<file path="config.mk">
export PLATFORM = asap7
export DESIGN_NAME = regfile_mp
export DESIGN_NICKNAME = d
export VERILOG_FILES = /design/src/rtl/regfile_pkg.sv /design/src/rtl/regfile_clr_fsm.sv /design/src/rtl/regfile_mp.sv
export SDC_FILE = /design/constraint.sdc
export NUM_CORES = 2
export LEC_CHECK = 0
export BUFFER_PORTS_ARGS = -buffer_cell BUFx4_ASAP7_75t_R
export CELL_PAD_IN_SITES_DETAIL_PLACEMENT = 1
export CELL_PAD_IN_SITES_GLOBAL_PLACEMENT = 2
export CORE_ASPECT_RATIO = 0.5
export CORE_MARGIN = 1.5
export CORE_UTILIZATION = 44
export CORNER = TC
export DETAILED_ROUTE_END_ITERATION = 8
export MAX_ROUTING_LAYER = M5
export PLACE_DENSITY_LB_ADDON = 0.1
export SYNTH_ARGS = -nofsm -noshare
export SYNTH_HDL_FRONTEND = slang
export SYNTH_SLANG_ARGS = --single-unit
</file>
<file path="constraint.sdc">
# times in ps, capacitances in fF
create_clock -name clk -period 970 [get_ports clk]
set_input_delay 194 -clock clk [delete_from_list [all_inputs] [get_ports clk]]
set_output_delay 194 -clock clk [all_outputs]
set_load 2 [all_outputs]
</file>
<file path="src/rtl/regfile_pkg.sv">
// Shared definitions for the multi-port register file: parameter defaults
// and the clear-sequencer state encoding.
package regfile_pkg;

    localparam int XLEN_DEF   = 32;
    localparam int NREG_DEF   = 32;
    localparam int NRP_DEF    = 2;
    localparam int BYPASS_DEF = 1;

    typedef enum logic {
        IDLE  = 1'b0,
        CLEAR = 1'b1
    } clr_state_e;

endpackage

</file>
<file path="src/rtl/regfile_clr_fsm.sv">
// Clear sequencer: sweeps registers 1..NREG-1 to zero, one per cycle.
// Register 0 is hardwired to zero, so the sweep starts at index 1.
module regfile_clr_fsm
    import regfile_pkg::*;
#(
    parameter int NREG = NREG_DEF,
    parameter int AW   = $clog2(NREG)
) (
    input  logic          clk,
    input  logic          rst,
    input  logic          clr_req,
    output clr_state_e    state,
    output logic          clr_busy,
    output logic          clr_we,
    output logic [AW-1:0] clr_idx
);

    clr_state_e    state_nxt;
    logic [AW-1:0] idx;
    logic [AW-1:0] idx_nxt;

    always_ff @(posedge clk) begin
        if (!rst) begin
            state    <= IDLE;
            idx      <= '0;
            clr_busy <= 1'b0;
        end else begin
            state    <= state_nxt;
            idx      <= idx_nxt;
            clr_busy <= (state_nxt == CLEAR);
        end
    end

    always_comb begin
        state_nxt = state;
        idx_nxt   = idx;
        clr_we    = 1'b0;
        clr_idx   = idx;
        case (state)
            IDLE: begin
                if (clr_req) begin
                    state_nxt = CLEAR;
                    idx_nxt   = AW'(1);
                end
            end
            CLEAR: begin
                // clr_req is deliberately ignored here: no queuing, no restart.
                clr_we = 1'b1;
                if (idx == AW'(NREG - 1)) begin
                    state_nxt = IDLE;
                    idx_nxt   = '0;
                end else begin
                    idx_nxt = idx + AW'(1);
                end
            end
            default: begin
                state_nxt = IDLE;
                idx_nxt   = '0;
            end
        endcase
    end

endmodule

</file>
<file path="src/rtl/regfile_mp.sv">
// Multi-read-port register file with x0 hardwired to zero, optional
// write-to-read forwarding and a sequential whole-file clear.
module regfile_mp
    import regfile_pkg::*;
#(
    parameter int XLEN   = XLEN_DEF,
    parameter int NREG   = NREG_DEF,
    parameter int NRP    = NRP_DEF,
    parameter int BYPASS = BYPASS_DEF,
    localparam int AW    = $clog2(NREG)
) (
    input  logic                clk,
    input  logic                rst,
    input  logic                rd_en,
    input  logic [NRP*AW-1:0]   rd_addr,
    output logic [NRP*XLEN-1:0] rd_data,
    output logic                rd_valid,
    input  logic                wr_en,
    input  logic [AW-1:0]       wr_addr,
    input  logic [XLEN-1:0]     wr_data,
    output logic                wr_ready,
    input  logic                clr_req,
    output logic                clr_busy
);

    // Handshake: a write is taken at a rising edge where wr_en && wr_ready;
    // otherwise it is dropped (no buffering). Reads have no backpressure.

    clr_state_e    clr_state;
    logic          clr_we;
    logic [AW-1:0] clr_idx;
    logic          wr_fire;
    logic [XLEN-1:0] regs [NREG];

    regfile_clr_fsm #(
        .NREG (NREG),
        .AW   (AW)
    ) u_clr_fsm (
        .clk      (clk),
        .rst      (rst),
        .clr_req  (clr_req),
        .state    (clr_state),
        .clr_busy (clr_busy),
        .clr_we   (clr_we),
        .clr_idx  (clr_idx)
    );

    assign wr_ready = (clr_state == IDLE);
    assign wr_fire  = wr_en && wr_ready && (wr_addr != '0);

    // The clear and a write never collide: writes are only taken in IDLE.
    always_ff @(posedge clk) begin
        if (!rst) begin
            for (int i = 0; i < NREG; i++) begin
                regs[i] <= '0;
            end
        end else if (clr_we) begin
            regs[clr_idx] <= '0;
        end else if (wr_fire) begin
            regs[wr_addr] <= wr_data;
        end
    end

    always_ff @(posedge clk) begin
        if (!rst) begin
            rd_valid <= 1'b0;
        end else begin
            rd_valid <= rd_en;
        end
    end

    for (genvar k = 0; k < NRP; k++) begin : g_rd
        logic [AW-1:0]   addr;
        logic [XLEN-1:0] data_q;

        assign addr = rd_addr[k*AW +: AW];

        always_ff @(posedge clk) begin
            if (!rst) begin
                data_q <= '0;
            end else if (rd_en) begin
                if (addr == '0) begin
                    data_q <= '0;
                end else if ((BYPASS != 0) && wr_fire && (wr_addr == addr)) begin
                    data_q <= wr_data;
                end else begin
                    data_q <= regs[addr];
                end
            end
        end

        assign rd_data[k*XLEN +: XLEN] = data_q;
    end

endmodule

</file>
==> metrics.cfg <==
[timing]
layout_setup_ws_ps = 279
setup_viol = 0
skew_ps = 10.4
max_freq_mhz = 1450
hold_violations = 0
setup_tns_ps = 0
rsz0062_at_grt = no
worst_slew_pin_slew_ps = 348
relSlewSlack = -0.0879
finalCriticalPeriod_ps = 691
slew_violations = 78
fin_crit_sh = 0.712

[global_route]
grt_use_total = 0.225
grt_pass1_wl_um = 49600
overflow = 0
grt_max_degree = 170
grt_pass1_vias = 68400

[setup_path]
start_kind = primary input
critical_path_buf_inv_count = 3
r2r-start = u_clr_fsm.state
critPathMaxFanout = 99
worstPathCellList = BUFx10 > INVx4 > AND3x1 > NOR2x1 > BUFx3 > AND3x1 > AO32x1 > AO21x1
critical-path-max-stage-delay_ps = 111
r2r_slack_ps = 399
critPathRequiredTime_ps = 1058
criticalPathCategory = primary input to flop
path_common_cell = AND3x1
cp-end-kind = flop
rr_endpoint = regs[0][20]
worstPathArrival_ps = 779
ff2ff_path_depth = 7
path_delay_family = buffers and inverters
cpMaxStageDelayCell = INVx4

[final_layout]
drive_gt1_frac = 0.203
diodes = 0
seq_area_um2 = 319
syn2layout_area_growth_pct = 0.525
num-fill-cells = 13700
multiInputGateArea_um2 = 499
final_nets = 7717

[clock_tree]
clk_pin_slew_ps = 18
cts_setup_buffers = 0
cts_inserted_buffers = 56
numClockSinks = 1095
clock_path_buffers = 3
cts_hold_buf = 0
clkLatencyLatePin_ps = 101
cts_tree = built
post_cts_resized = 0
h-tree-depth = 2
clock-root-buffer = BUFx16f

[pwr]
p_sw_frac = 0.258
p_leak_nw = 872
clock_power_share = 0.402
peakVddDrop_uv = 2490
switching_power_w = 0.000766
seqPwrFrac = 0.456
power_density_nw_per_um2 = 3170
p_int_w = 0.00220
pwr-share-comb = 0.142

[min_path]
hold_path_depth = 1
holdPathEnd = regs[0][0]
hp-class = flop to flop
min-delay-start = regs[0][0]

[die]
die_area_um2 = 2420
die_x_um = 68.1
rows = 120
die_h_um = 35.5
start_util = 0.442
ios = 119
core_area_um2 = 2110

[place]
globalplace.congestion = 0.645
dp_hpwl_um = 20700
place_ws_ps = 260
port_buffers = 118

[route]
drt_iter0_markers = 2351
ant_nets = 0
viasPerCell = 10.1
wire_per_inst_um = 4.56
post-route-drc-count = 0
first_pass_iters = 5
num_vias = 81100
drt_wl_total_um = 36800

[outcome]
violations = max-slew violations
status = finished, violations left

[logic_synthesis]
yosysWarnings = 1
synth_top_area_frac = 0.343
seq_area_frac_synth = 0.343
yosys.area.top_type = DFFHQNx1
synth_area_per_cell_um2 = 0.114
synth_area_um2 = 931
synth.top_cells.by_area = DFFHQNx1, AO21x1, AND3x1
ys.flop_type = DFFHQNx1
synth_cell_type_count = 32
syn_inst = 8202
synth_fp_nets = 8254
synth_commonest_cells = AO21x1, INVx1, DFFHQNx1
ys_ff_latch = 1095
yosysMostFrequentCell = AO21x1
synthArstFlopShare = 0

[flow_run]
drv_cap = 0

per-layer routing:
layer	vias up	wire, µm	global-route usage
M3	6617	17500	0.352
M6	0	0	-
M7	-	0	-
M5	0	640	0.0191
M2	47200	14300	0.427
M1	26900	-	-
M4	458	4430	0.0400
logic make-up (layout without fill, tap and decap cells):
family,Yosys count,count (layout),synth area share
XOR/XNOR,11,11,0.00190
AO/OA/AOI/OAI,2465,2465,0.279
buffers and inverters,1945,1451,0.121
flip-flops,1095,1095,0.343
AND/OR/NAND/NOR,2686,2686,0.255
registers in the layout (all words and copies together) (netlist names):
| name | count |
|---|---|
| regs | 1024 |
| g_rd.data_q | 64 |
| u_clr_fsm.clr_idx | 5 |
| rd_valid | 1 |
| u_clr_fsm.state | 1 |
placed cells by master, fill, tap and decap left out, types with 5 or more instances in the layout:
cell type,count
OA211x2,725
AND5x1,6
AOI22x1,9
BUFx2,7
BUFx10,23
AOI221x1,120
OR3x1,397
BUFx6f,25
NOR2x2,30
BUFx24,57
AND3x1,1056
OA21x2,52
INVx1,1091
OR2x2,5
XNOR2x2,11
BUFx16f,5
AND2x2,365
AO32x1,31
AO33x2,5
AND4x1,25
AO221x1,90
AO21x1,1400
DFFHQNx1,1095
INVx3,11
NAND2x1,745
BUFx3,98
AOI21x1,10
BUFx4f,9
NOR2x1,44
AO22x1,16
BUFx4,114
how the worst max path moves through the flow:
stage                     slack (ps)        from  depth (start not counted)                  to
after floorplan                  495  rd_addr[0]                         10  g_rd[0].data_q[16]
after global placement           265  rd_addr[6]                          8  g_rd[1].data_q[23]
after detailed placement         260  wr_addr[4]                          8         regs[0][13]
after CTS                        377  wr_addr[4]                          8         regs[0][20]
after global routing             314  rd_addr[6]                          8  g_rd[1].data_q[23]
final                            279  rd_addr[6]                          8  g_rd[1].data_q[23]
layout make-up:
type,count,area share
Clock buffer,90,0.0319
Timing Repair Buffer,251,0.0294
Clock inverter,11,0.000935
Multi-Input combinational cell,5162,0.534
Inverter,1099,0.0516
Tap cell,362,0.0113
Sequential cell,1095,0.341
metrics by stage:
stage	hold WS, ps	utilization	instances	instance area [µm²]	total power [W]
after floorplan	56.4	-	8202	931	0.00172
after global placement	59.4	0.429	7966	904	0.00181
after detailed placement	59.5	0.429	7966	904	0.00181
after CTS	59.9	0.444	8067	935	0.00295
after global routing	61.0	0.444	8070	936	0.00300
final	60.3	0.444	8070	936	0.00297
power by group through the flow:
stage	sequential (W)	combinational (W)	clock (W)
finish	0.00135	0.000421	0.00119
global route	0.00135	0.000429	0.00123
CTS	0.00135	0.000407	0.00119
detailed placement	0.00140	0.000406	0
global placement	0.00140	0.000404	0
floorplan	0.00140	0.000320	0
No activity file was read; power rests on OpenSTA's default activity.
